File: src/rtl/decode_stage.sv
// Decode stage: turns a 16-bit instruction into registered execute-stage controls, reads the
// register file (write-through bypass), flags back-to-back data hazards, squashes and halts.
module decode_stage #(
    parameter int unsigned DATA_W   = 16,
    parameter bit          ZERO_REG = 1'b1
) (
    input  logic              clk_i,
    input  logic              rst_ni,
    input  logic              inst_valid_i,
    input  logic [15:0]       inst_i,
    input  logic              do_branch_i,
    input  logic              wb_en_i,
    input  logic [3:0]        wb_addr_i,
    input  logic [DATA_W-1:0] wb_data_i,
    output logic              is_add_o,
    output logic              is_sub_o,
    output logic              is_and_o,
    output logic              is_or_o,
    output logic              is_gt_o,
    output logic              is_eq_o,
    output logic              is_mem_write_o,
    output logic              is_reg_write_o,
    output logic              is_halt_o,
    output logic              is_branch_o,
    output logic [DATA_W-1:0] val1_o,
    output logic [DATA_W-1:0] val2_o,
    output logic [DATA_W-1:0] val3_o,
    output logic              is_val1_data_hazard_o,
    output logic              is_val2_data_hazard_o,
    output logic              is_mem_data_hazard_o
);

    typedef enum logic [0:0] {StRun, StHalted} state_e;

    typedef struct packed {
        logic is_add;
        logic is_sub;
        logic is_and;
        logic is_or;
        logic is_gt;
        logic is_eq;
        logic is_mem_write;
        logic is_reg_write;
        logic is_halt;
        logic is_branch;
    } ctrl_t;

    localparam logic [3:0] OpAdd = 4'h0;
    localparam logic [3:0] OpSub = 4'h1;
    localparam logic [3:0] OpAnd = 4'h2;
    localparam logic [3:0] OpOr  = 4'h3;
    localparam logic [3:0] OpGt  = 4'h4;
    localparam logic [3:0] OpEq  = 4'h5;
    localparam logic [3:0] OpLdi = 4'h6;
    localparam logic [3:0] OpLd  = 4'h7;
    localparam logic [3:0] OpSt  = 4'h8;
    localparam logic [3:0] OpBeq = 4'h9;
    localparam logic [3:0] OpBgt = 4'hA;
    localparam logic [3:0] OpHlt = 4'hF;

    logic [3:0] op, rd, ra, rb;

    assign op = inst_i[15:12];
    assign rd = inst_i[11:8];
    assign ra = inst_i[7:4];
    assign rb = inst_i[3:0];

    // Register file
    logic [DATA_W-1:0] rf_q [16];
    logic [DATA_W-1:0] ra_val, rb_val, rd_val;

    function automatic logic [DATA_W-1:0] read_port(
        input logic [3:0]        idx,
        input logic [DATA_W-1:0] stored,
        input logic              we,
        input logic [3:0]        wa,
        input logic [DATA_W-1:0] wd
    );
        if (ZERO_REG && idx == 4'd0) begin
            return '0;
        end else if (we && wa == idx) begin
            return wd;
        end
        return stored;
    endfunction

    assign ra_val = read_port(ra, rf_q[ra], wb_en_i, wb_addr_i, wb_data_i);
    assign rb_val = read_port(rb, rf_q[rb], wb_en_i, wb_addr_i, wb_data_i);
    assign rd_val = read_port(rd, rf_q[rd], wb_en_i, wb_addr_i, wb_data_i);

    // Writeback is independent of the decode state: it continues through squash and halt.
    always_ff @(posedge clk_i or negedge rst_ni) begin
        if (!rst_ni) begin
            for (int i = 0; i < 16; i++) begin
                rf_q[i] <= '0;
            end
        end else if (wb_en_i && !(ZERO_REG && wb_addr_i == 4'd0)) begin
            rf_q[wb_addr_i] <= wb_data_i;
        end
    end

    // Decode and hazard tracking
    state_e            state_q, state_d;
    ctrl_t             ctrl_q, ctrl_d;
    logic [DATA_W-1:0] val1_q, val1_d;
    logic [DATA_W-1:0] val2_q, val2_d;
    logic [DATA_W-1:0] val3_q, val3_d;
    logic              haz1_q, haz1_d;
    logic              haz2_q, haz2_d;
    logic              haz_mem_q, haz_mem_d;
    logic [3:0]        prev_dst_q, prev_dst_d;
    logic              prev_dst_valid_q, prev_dst_valid_d;
    logic              prev_is_ld_q, prev_is_ld_d;
    logic              uses_a, uses_b, is_ld;

    always_comb begin
        state_d          = state_q;
        ctrl_d           = '0;
        val1_d           = '0;
        val2_d           = '0;
        val3_d           = '0;
        haz1_d           = 1'b0;
        haz2_d           = 1'b0;
        haz_mem_d        = 1'b0;
        prev_dst_d       = prev_dst_q;
        prev_dst_valid_d = 1'b0;
        prev_is_ld_d     = prev_is_ld_q;
        uses_a           = 1'b0;
        uses_b           = 1'b0;
        is_ld            = 1'b0;

        if (state_q == StRun && !do_branch_i && inst_valid_i) begin
            case (op)
                OpAdd, OpSub, OpAnd, OpOr, OpGt, OpEq: begin
                    ctrl_d.is_add       = (op == OpAdd);
                    ctrl_d.is_sub       = (op == OpSub);
                    ctrl_d.is_and       = (op == OpAnd);
                    ctrl_d.is_or        = (op == OpOr);
                    ctrl_d.is_gt        = (op == OpGt);
                    ctrl_d.is_eq        = (op == OpEq);
                    ctrl_d.is_reg_write = 1'b1;
                    val1_d              = ra_val;
                    val2_d              = rb_val;
                    val3_d              = DATA_W'(rd);
                    uses_a              = 1'b1;
                    uses_b              = 1'b1;
                end
                OpLdi: begin
                    ctrl_d.is_add       = 1'b1;
                    ctrl_d.is_reg_write = 1'b1;
                    val1_d              = DATA_W'(inst_i[7:0]);
                    val3_d              = DATA_W'(rd);
                end
                OpLd: begin
                    ctrl_d.is_add       = 1'b1;
                    ctrl_d.is_reg_write = 1'b1;
                    val1_d              = ra_val;
                    val3_d              = DATA_W'(rd);
                    uses_a              = 1'b1;
                    is_ld               = 1'b1;
                end
                OpSt: begin
                    ctrl_d.is_add       = 1'b1;
                    ctrl_d.is_mem_write = 1'b1;
                    val1_d              = ra_val;
                    val3_d              = rd_val;
                    uses_a              = 1'b1;
                end
                OpBeq, OpBgt: begin
                    ctrl_d.is_eq     = (op == OpBeq);
                    ctrl_d.is_gt     = (op == OpBgt);
                    ctrl_d.is_branch = 1'b1;
                    val1_d           = ra_val;
                    val2_d           = rb_val;
                    val3_d           = rd_val;
                    uses_a           = 1'b1;
                    uses_b           = 1'b1;
                end
                OpHlt: begin
                    ctrl_d.is_halt = 1'b1;
                    state_d        = StHalted;
                end
                default: ;
            endcase

            // R0 is never a real producer when it is hardwired to zero.
            haz1_d = uses_a && prev_dst_valid_q && (ra == prev_dst_q)
                     && !(ZERO_REG && ra == 4'd0);
            haz2_d = uses_b && prev_dst_valid_q && (rb == prev_dst_q)
                     && !(ZERO_REG && rb == 4'd0);
            haz_mem_d = prev_is_ld_q && (haz1_d || haz2_d);

            prev_dst_valid_d = ctrl_d.is_reg_write;
            prev_dst_d       = rd;
            prev_is_ld_d     = is_ld;
        end
    end

    always_ff @(posedge clk_i or negedge rst_ni) begin
        if (!rst_ni) begin
            state_q          <= StRun;
            ctrl_q           <= '0;
            val1_q           <= '0;
            val2_q           <= '0;
            val3_q           <= '0;
            haz1_q           <= 1'b0;
            haz2_q           <= 1'b0;
            haz_mem_q        <= 1'b0;
            prev_dst_q       <= 4'd0;
            prev_dst_valid_q <= 1'b0;
            prev_is_ld_q     <= 1'b0;
        end else begin
            state_q          <= state_d;
            ctrl_q           <= ctrl_d;
            val1_q           <= val1_d;
            val2_q           <= val2_d;
            val3_q           <= val3_d;
            haz1_q           <= haz1_d;
            haz2_q           <= haz2_d;
            haz_mem_q        <= haz_mem_d;
            prev_dst_q       <= prev_dst_d;
            prev_dst_valid_q <= prev_dst_valid_d;
            prev_is_ld_q     <= prev_is_ld_d;
        end
    end

    assign is_add_o              = ctrl_q.is_add;
    assign is_sub_o              = ctrl_q.is_sub;
    assign is_and_o              = ctrl_q.is_and;
    assign is_or_o               = ctrl_q.is_or;
    assign is_gt_o               = ctrl_q.is_gt;
    assign is_eq_o               = ctrl_q.is_eq;
    assign is_mem_write_o        = ctrl_q.is_mem_write;
    assign is_reg_write_o        = ctrl_q.is_reg_write;
    assign is_halt_o             = ctrl_q.is_halt;
    assign is_branch_o           = ctrl_q.is_branch;
    assign val1_o                = val1_q;
    assign val2_o                = val2_q;
    assign val3_o                = val3_q;
    assign is_val1_data_hazard_o = haz1_q;
    assign is_val2_data_hazard_o = haz2_q;
    assign is_mem_data_hazard_o  = haz_mem_q;

endmodule

File: config.mk
export PLATFORM = ihp-sg13g2
export DESIGN_NAME = decode_stage
export DESIGN_NICKNAME = d
export VERILOG_FILES = /design/src/rtl/decode_stage.sv
export SDC_FILE = /design/constraint.sdc
export NUM_CORES = 1
export LEC_CHECK = 0
export BUFFER_PORTS_ARGS = -buffer_cell sg13g2_buf_2
export CAP_MARGIN = 20
export CORE_MARGIN = 25
export CORE_UTILIZATION = 30
export DETAILED_ROUTE_END_ITERATION = 6
export PLACE_DENSITY = 0.52
export SLEW_MARGIN = 20
export SYNTH_ARGS = -nofsm -noshare
export SYNTH_HDL_FRONTEND = slang
export SYNTH_SLANG_ARGS = --single-unit
File: constraint.sdc
create_clock -name clk_i -period 1.1 [get_ports clk_i]
set_input_delay 0.055 -clock clk_i [delete_from_list [all_inputs] [get_ports clk_i]]
set_output_delay 0.055 -clock clk_i [all_outputs]
set_load 0.05 [all_outputs]
* Word-level counts from Yosys, hierarchy flattened
Cells that the tools add are included.
Cells by class: $lt $le $gt $ge 5, equal/unequal tests 16, muxes and demuxes 50, bitwise gates (word level) 5, reductions and logical operators 32
Operators by type and width (count):
- $mux W16 | 20
- $bwmux W256 | 1
- $bmux W16 S4 | 3
- $demux W16 S4 | 1
- $pmux W16 S2 | 2
- $eq A4 B4 Y1 | 5
- $ge A5 B5 Y1 const B | 4
- $logic_not A4 Y1 | 5
- $not A4 Y5 | 4
- $mux W1 | 19
- $eq A4 B3 Y1 const B | 4
- $eq A4 B4 Y1 const B | 4
- $reduce_or A8 Y1 | 2
- $logic_and A1 B1 Y1 | 14
- $mux W10 | 1
- $reduce_or A10 Y1 | 1
- $eq A4 B2 Y1 const B | 2
- $reduce_or A3 Y1 | 2
- $reduce_or A6 Y1 | 1
- $lt A5 B1 Y1 const B | 1
- $eq A4 B1 Y1 const B | 1
- $logic_not A1 Y1 | 4
- $pmux W2 S2 | 1
- $mux W3 | 1
- 5 further kinds | 5
Storage, ports and cells: register bits 324, input bits 41, output and inout bits 61, word-level logic and storage cells 144

* Depth between registers and ports, before layout
Gate-level depths: netlist of the first run.
word-level depth 10, depth in mapped cells 9, depth with buffers taken out 5

* Least setup slack after synthesis of the first run
Ideal clock, no wire load.
path type reg2reg, from register state_q, to register val2_q[14] (netlist: val2_o[14]), library setup time 0.126 ns, arrival time 0.998 ns, required time 0.974 ns, setup slack -0.025 ns, stages on the path, launching flop included 10, buffers on the path 4, period minus slack after synthesis 1.125 ns, cells stage by stage dfrbpq_1 > nor2_2 > nand2_1 > buf_2 > a221oi_1 > buf_4 > nand4_1 > buf_4 > buf_16 > o21ai_1
On the way: word-level cells in the longest chain between the ends 4
RTL lines:
- start, declared | RTL line 103 | state_e state_q, state_d;
- start signal, assigned | RTL line 201 | state_q <= StRun;
- start signal, assigned | RTL line 213 | state_q <= state_d;
- $not A1 Y1 | RTL line 132 | if (state_q == StRun && !do_branch_i && inst_valid_i) begin
- $logic_and A1 B1 Y1 (2 in series) | RTL line 132
- $mux W16 | RTL line 132
- via val2_d[14] | RTL line 106 | logic [DATA_W-1:0] val2_q, val2_d;
- end signal, assigned | RTL line 216 | val2_q <= val2_d;
- end, declared | RTL line 106
The timed path passes the listed nets, and every way through them passes these cells. A chain may end at the register's enable or synchronous reset.

* Worst setup path after layout of the first run
from register state_q, to register val1_q[5] (netlist: val1_o[5])
On the way: word-level cells in the longest chain between the ends 4
RTL lines:
- $not A1 Y1 | RTL line 132
- $logic_and A1 B1 Y1 (2 in series) | RTL line 132
- $mux W16 | RTL line 132
- via val1_d[5] | RTL line 105 | logic [DATA_W-1:0] val1_q, val1_d;
- end signal, assigned | RTL line 215 | val1_q <= val1_d;
- end, declared | RTL line 105
The timed path passes the listed nets, and every way through them passes these cells.

==> results.md, run 1 <==
* Max Cap Viol at 0
* Reg clk slew, reported paths at 0.03 ns
* Skew-Pair Late Insertion Delay at 0.28 ns
* Final Hold Vio Count at 0
* Number of routed nets with antenna violations at 0
* Drt total wl at 91200 µm
* Crit path largest cell delay at 0.19 ns
* Post-route clock period utilization at 110%
* Synth area leaders: dfrbpq_1 46%, mux2_1 20%, mux4_1 15%, buf_2 2.4%, o21ai_1 2.1%
* GR Overflow Total at 0
* GR peak layer: Metal2
* Die height at 381 µm
* Critical-path cell list: nor2_2 > nand2_2 > buf_1 > nor3_2 > buf_8 > buf_1 > nand3_1 > nand3_1 > buf_4
* Reg area at 0.0150 mm²
* Largest net degree at the start of global routing at 9
* Status: complete, but fails checks
* Hold/Removal Path Class: input pin to flip-flop
* Post-Synthesis Cells at 1475
* Number of buffers and inverters on the critical path at 4
* Multi-input logic area at 0.0161 mm²
* Final WS setup at -0.109 ns
* Share of cells above drive strength 1 at 22.0%
* GRT Overall Usage at 8.03%
* Critical Path AT at 1.37 ns
* Ys Warns at 1
* # port buffers at 101
* Iter 0 DRT Violations at 772
* Avg Cell Area, Syn at 22.3 µm²
* Clock tree from TritonCTS: done
* Netlist Area Pre-Place at 0.0329 mm²
* Seq cells post-synth at 307
* Metal3 wire len at 43600 µm
* First-pass GRT wire length at 129000 µm
* Clock sinks at 307
* Unrepaired setup endpoints after global routing: true
* Slew @ Worst Pin at 0.303 ns
* Pins over their slew limit at 0
* Setup violations, final at 42
* Place WS at -0.347 ns
* Metal4 usage at 0.192%
* Element type at the critical path end: flip-flop
* Total die area at 0.145 mm²
* Failing checks: setup timing
* Antenna violations before repair at 0
* Post-synth top area share at 45.7%
* H-tree levels at 3
* Num CTS Buffers at 48
* DP Cell Count at 1872
* Starting Density at 30.3%
* Metal4 wire length at 2510 µm
* N_taps at 0
* Die W at 381 µm
* Number of global-route vias before repair at 15000
* PwrDens at 863 mW/mm²
* Top cell type by total area after synthesis: dfrbpq_1
* Grt Metal3 use at 13.8%
* F_max at 827 MHz
* Routed wire per std cell at 46.7 µm
* Cell variety after synth at 33
* Max-fanout violation count at 0
* Total number of vias at 14100
* CP delay by family, top: simple AND/OR/NAND/NOR gates
* Final min period at 1.21 ns
* Post-route setup TNS at -1.86 ns
* Worst EP required at 1.26 ns
* Slowest stage cell, crit path: dfrbpq_2
* Routing usage on Metal2 at 18.6%
* Layout Nets at 1996
* Pleak at 4580 nW
* PnR Total Power at 0.0354 W
* Clock Path Buffers at 3
* Fill count at 6570
* Routed Metal2 length at 45000 µm
* Kind of critical path: flip-flop to flip-flop
* Num rows at 87
* Largest fanout on the critical path at 8
* DRC at 0
* Final Util at 37.7%
* Core Area at 0.109 mm²
* GPL Wtd Cong at 0.504
* Drt via density at 7.19
* CTS Root Cell: buf_16
* Worst vdd ir at 10.8 mV
* Boundary Pins at 102
* P&R area growth vs syn at 24.6%
* Fin cells at 1955
* Antenna diodes at 0
* Part of the Yosys area used for sequential elements at 45.7%
* Startpoint class of the critical path: flip-flop
* DRT Pass-1 Iters at 4
* Max transition margin at 87.9%
* Syn nets at 1516
* Detailed Place HPWL at 70800 µm
* Clk_skew at 0.00912 ns
* Dominant synthesized flop cell: dfrbpq_1
[cell usage in the layout, fill, tap and decap left out, types with 46 or more instances in the layout]
| cell type | count |
|---|---|
| mux4_1 | 127 |
| buf_8 | 103 |
| nor2_1 | 49 |
| a221oi_1 | 46 |
| buf_16 | 67 |
| mux2_1 | 357 |
| o21ai_1 | 77 |
| nand3_1 | 49 |
| buf_1 | 237 |
| buf_2 | 206 |
| dfrbpq_1 | 306 |
[synth_stat cells (15+ instances only)]
cell and number:
inv_1 24, mux4_1 127, nor2_1 50, nor2b_1 15, nand2_1 35, nand3_1 49, dfrbpq_1 307, nor3_1 27
a22oi_1 21, a221oi_1 46, mux2_1 357, a21oi_1 43, buf_2 87, nand2b_1 40, buf_4 26, o21ai_1 77
buf_1 65
[state kept, by name (all words and copies together), names as in the netlist]
register / cells
is_mem_data_hazard_o: 1
is_or_o: 1
rf_q: 240
is_add_o: 1
is_branch_o: 1
prev_is_ld_q: 1
state_q: 1
is_gt_o: 1
val1_o: 16
is_val1_data_hazard_o: 1
is_halt_o: 1
val3_o: 16
is_sub_o: 1
is_reg_write_o: 1
is_mem_write_o: 1
prev_dst_q: 4
val2_o: 16
is_and_o: 1
is_eq_o: 1
is_val2_data_hazard_o: 1
[cells by family (layout without fill, tap and decap cells)]
| family | after synthesis | after routing | synth area share [%] |
|---|---|---|---|
| buffers and inverters | 206 | 686 | 5.74 |
| AO/OA/AOI/OAI | 191 | 191 | 6.18 |
| AND/OR/NAND/NOR | 266 | 266 | 7.12 |
| multiplexers | 484 | 484 | 34.4 |
| XOR/XNOR | 21 | 21 | 0.926 |
| flip-flops | 307 | 307 | 45.7 |
[layout make-up]
type	instances	share of cell area, %
multi-input cells	962	39.2
flip-flops and latches	307	36.6
repair buffers	611	18.3
clock buffers	50	5.53
inverters	25	0.349
[final timing paths]
kind	startpoint	endpoint	slack, ns	cells past startpoint
worst max-delay path	state_q	val1_o[5]	-0.11	9
worst min-delay path	wb_data_i[5]	rf_q[213]	0.06	2
worst max register to register	state_q	val1_o[5]	-0.11	9
worst min register to register	prev_is_ld_q	is_mem_data_hazard_o	0.29	1
max in group asynchronous	rst_ni	val2_o[7]	0.52	4
min in group asynchronous	rst_ni	rf_q[17]	0.19	2
[through the flow]
stage	hold WS [ns]	area, µm²
floorplan	0.152	32900
global placement	0.227	38100
detailed placement	0.225	38100
CTS	0.0121	40900
global route	0.0178	41000
finish	0.0613	41000
[where the power goes]
| group | switching, W | internal, W | total, W |
|---|---|---|---|
| logic | 0.00237 | 0.00366 | 0.00603 |
| clock network | 0.00352 | 0.00661 | 0.0101 |
| registers | 0.00139 | 0.0178 | 0.0192 |
[timing repair]
item	CTS	global route
pin swaps	16	13
hold buffers	14	0
gates resized for setup	33	15
setup buffers	20	7
endpoints found under the hold margin	36	0
endpoints found under the setup margin	47	50
cloned	0	0
[worst reg2reg max path, stage by stage (launching register included)]
cell and delay (ns):
dfrbpq_2 0.19, nor2_2 0.08, nand2_2 0.09, buf_1 0.09, nor3_2 0.14, buf_8 0.14
buf_1 0.09, nand3_1 0.09, nand3_1 0.07, buf_4 0.12
[metal layers]
layer / part of all wire (%) / vias up
Metal5: 0.042 / -
Metal4: 2.7 / 11
Metal3: 48 / 328
Metal2: 49 / 6856
Metal1: - / 6868
No activity file was read; power rests on OpenSTA's default activity.
==> inputs of run 2 (changes only) <==
--- a/config.mk
+++ b/config.mk
@@ -5,11 +5,13 @@
 export SDC_FILE = /design/constraint.sdc
 export NUM_CORES = 1
 export LEC_CHECK = 0
+export ABC_AREA = 1
 export BUFFER_PORTS_ARGS = -buffer_cell sg13g2_buf_2
 export CAP_MARGIN = 20
 export CORE_MARGIN = 25
 export CORE_UTILIZATION = 30
 export DETAILED_ROUTE_END_ITERATION = 6
+export MAX_ROUTING_LAYER = Metal4
 export PLACE_DENSITY = 0.52
 export SLEW_MARGIN = 20
 export SYNTH_ARGS = -nofsm -noshare
==> results.md, run 2 <==
* Synth cell count leaders: 685 x nand2_1, 442 x o21ai_1, 307 x dfrbpq_1, 298 x a21oi_1, 222 x nand3_1
* Max-fanout violation count at 0 (unchanged)
* Hold/Removal Path Class: input pin to flip-flop
* Dominant synthesized flop cell: dfrbpq_1
* GPL Wtd Cong at 0.658 (+31%)
* Clk_skew at 0.00871 ns (-0.000408 ns)
* Core Area at 0.119 mm² (+9.8%)
* F_max at 928 MHz (+12%)
* Drt total wl at 115000 µm (+26%)
* R2R Path Start: state_q
* Ys Warns at 1 (unchanged)
* Worst reg2reg path depth at 10 (+1)
* CTS Root Cell: buf_16
* Clock Path Buffers at 3 (unchanged)
* Skew-Pair Late Insertion Delay at 0.29 ns (about the same)
* GR Overflow Total at 0 (unchanged)
* Die W at 398 µm (+4.3%)
* Cell variety after synth at 32 (-3.0%)
* Iter 0 DRT Violations at 1725 (+120%)
* Most common cell after layout, fill and taps aside: nand2_1
* N_taps at 0 (unchanged)
* Place WS at -0.218 ns (+0.129 ns)
* PwrDens at 777 mW/mm² (-9.9%)
* DRT Pass-1 Iters at 5 (+1)
* Pleak at 5010 nW (+9.4%)
* Most flops, register: rf_q
* Seq cells post-synth at 307 (unchanged)
* Boundary Pins at 102 (unchanged)
* Post-route clock period utilization at 98.0% (-12 points)
* Total number of vias at 21400 (+52%)
* Syn nets at 2752 (+82%)
* Reg clk slew, reported paths at 0.03 ns (about the same)
* Slew @ Worst Pin at 0.389 ns (+0.0866 ns)
* Avg Cell Area, Syn at 13.4 µm² (-40%)
* Share of cells above drive strength 1 at 18.1% (-4.0 points)
* Largest register FFs at 240 (unchanged)
* Clock tree from TritonCTS: done
* CP Capture Point: val1_o[10]
* Max transition margin at 84.5% (-3.5 points)
* Num CTS Buffers at 48 (unchanged)
* Fill count at 7791 (+19%)
* Element type at the critical path end: flip-flop
* Detailed Place HPWL at 91500 µm (+29%)
* Status: finished clean
* Unrepaired setup endpoints after global routing: true
* Number of global-route vias before repair at 20500 (+37%)
* Routed Metal2 length at 55800 µm (+24%)
* Largest fanout on the critical path at 6 (-2)
* Synth area leaders: dfrbpq_1 41%, nand2_1 14%, o21ai_1 11%, a21oi_1 7.5%, nand3_1 5.6%
* Most frequent cells in the layout: 669 x nand2_1, 442 x o21ai_1, 307 x dfrbpq_1
* Top cell type by total area after synthesis: dfrbpq_1
* H-tree levels at 3 (unchanged)
* Num rows at 91 (+4.6%)
* Final WS setup at 0.0221 ns (+0.131 ns)
* Layout Nets at 3238 (+62%)
* Largest net degree at the start of global routing at 9 (unchanged)
* Setup violations, final at 0 (-100%)
* Part of the Yosys area used for sequential elements at 41.5% (-4.2 points)
* Post-Synthesis Cells at 2711 (+84%)
* Final min period at 1.08 ns (-0.131 ns)
* Most numerous cell in the Yosys netlist: nand2_1
* Pins over their slew limit at 0 (unchanged)
* Starting Density at 30.4% (+0.095 points)
* Startpoint class of the critical path: flip-flop
* CP Launch Point: state_q
* # port buffers at 101 (unchanged)
* P&R area growth vs syn at 20.2%
* First-pass GRT wire length at 165000 µm (+28%)
* Die height at 398 µm (+4.3%)
* Clock sinks at 307 (unchanged)
* Max Cap Viol at 0 (unchanged)
* Metal3 wire len at 50400 µm (+15%)
* Drt via density at 6.70 (-6.8%)
* Post-synth top area share at 41.5% (-4.2 points)
* Reg-to-reg slack, setup at 0.02 ns (+0.13 ns)
* Worst hold path cell count at 4 (+2)
* GRT Overall Usage at 12.7% (+4.6 points)
* Antenna violations before repair at 0 (unchanged)
* Reg2reg end: val1_o[10]
* Total die area at 0.158 mm² (+8.8%)
* Post-route setup TNS at 0 ns (+1.86 ns)
* Worst EP required at 1.26 ns (about the same)
* Kind of critical path: flip-flop to flip-flop
* Metal4 wire length at 8500 µm (+240%)
* Critical Path AT at 1.24 ns (-0.13 ns)
* DRC at 0 (unchanged)
* Routed wire per std cell at 35.8 µm (-23%)
* Netlist Area Pre-Place at 0.0363 mm² (+10%)
* Number of routed nets with antenna violations at 0 (unchanged)
* Worst vdd ir at 27.7 mV (+160%)
* Final Hold Vio Count at 0 (unchanged)
-- run 2: cell types whose count changed in the layout (fill, tap and decap cells not counted), moves of 27 or more --
cell,change
inv_1,+158
mux4_1,-127
buf_2,+42
a21oi_1,+254
nand3_1,+173
nand2b_1,-27
nor2_1,+102
buf_4,+38
o21ai_1,+365
a221oi_1,-44
nand2_1,+640
mux2_1,-356
-- run 2: timing repair --
item	4_1_cts	5_1_grt
pin swaps	0	10
hold endpoints to repair	42	1
setup buffers	1	2
hold buffers	19	1
gates resized for setup	3	41
setup endpoints to repair	36	41
-- run 2: per-stage QoR --
step	instances	instance area (µm²)	power [W]	hold WS (ns)	util, %
floorplan	2711	36300	0.0214	0.152	-
global placement	3125	40700	0.0235	0.256	34.1
detailed placement	3125	40700	0.0236	0.256	34.1
CTS	3195	43300	0.0338	0.00206	36.3
global route	3197	43600	0.0351	0.0152	36.5
finish	3199	43600	0.0339	0.0638	36.5
-- run 2: worst min-delay path by stage --
stage / startpoint / to / slack [ns]
floorplan: rst_ni / is_add_o / 0.15
global placement: wb_data_i[1] / rf_q[129] / 0.26
detailed placement: wb_data_i[2] / rf_q[130] / 0.26
CTS: inst_i[10] / val3_o[2] / 0.002
global route: inst_i[15] / is_mem_write_o / 0.02
finish: inst_i[15] / is_mem_write_o / 0.06
-- run 2: layout make-up --
class	count	area, µm²	share of cell area, %
diodes	2	10.9	0.0250
clock buffers	50	2270	5.20
inverters	203	1230	2.83
multi-input cells	1942	16500	37.9
flip-flops and latches	307	15000	34.5
repair buffers	695	8510	19.5
-- run 2: layer usage --
| metal | share of wire (%) | track usage [%] | vias to the layer above |
|---|---|---|---|
| Metal1 | - | - | 10100 |
| Metal4 | 7.4 | 0.560 | 0 |
| Metal2 | 49 | 22.7 | 10200 |
| Metal5 | 0 | - | - |
| Metal3 | 44 | 14.4 | 1056 |
-- run 2: cell families (layout without fill, tap and decap cells) --
kind of cell    Yosys count  count (layout)  share of synthesized area [%]
simple gates           1134            1134                           24.4
compound gates          797             797                           20.4
buf+inv                 462             948                           13.3
flops                   307             307                           41.5
xor+xnor                 10              10                          0.400
mux                       1               1                         0.0500
other cells               0               2                              0
-- run 2: report_power, final --
part / switching (W) / internal (W) / total, W
clock network: 0.00357 / 0.00661 / 0.0102
registers: 0.00105 / 0.0174 / 0.0185
logic: 0.00316 / 0.00205 / 0.00521
-- run 2: critical path, stage by stage, from the launching register on --
cell and delay [ns]:
dfrbpq_1 0.17, inv_2 0.03, nand3b_1 0.11, buf_2 0.13
inv_2 0.04, nand2b_1 0.06, nor2b_2 0.06, buf_8 0.11
buf_1 0.09, o21ai_1 0.07, a21oi_1 0.08
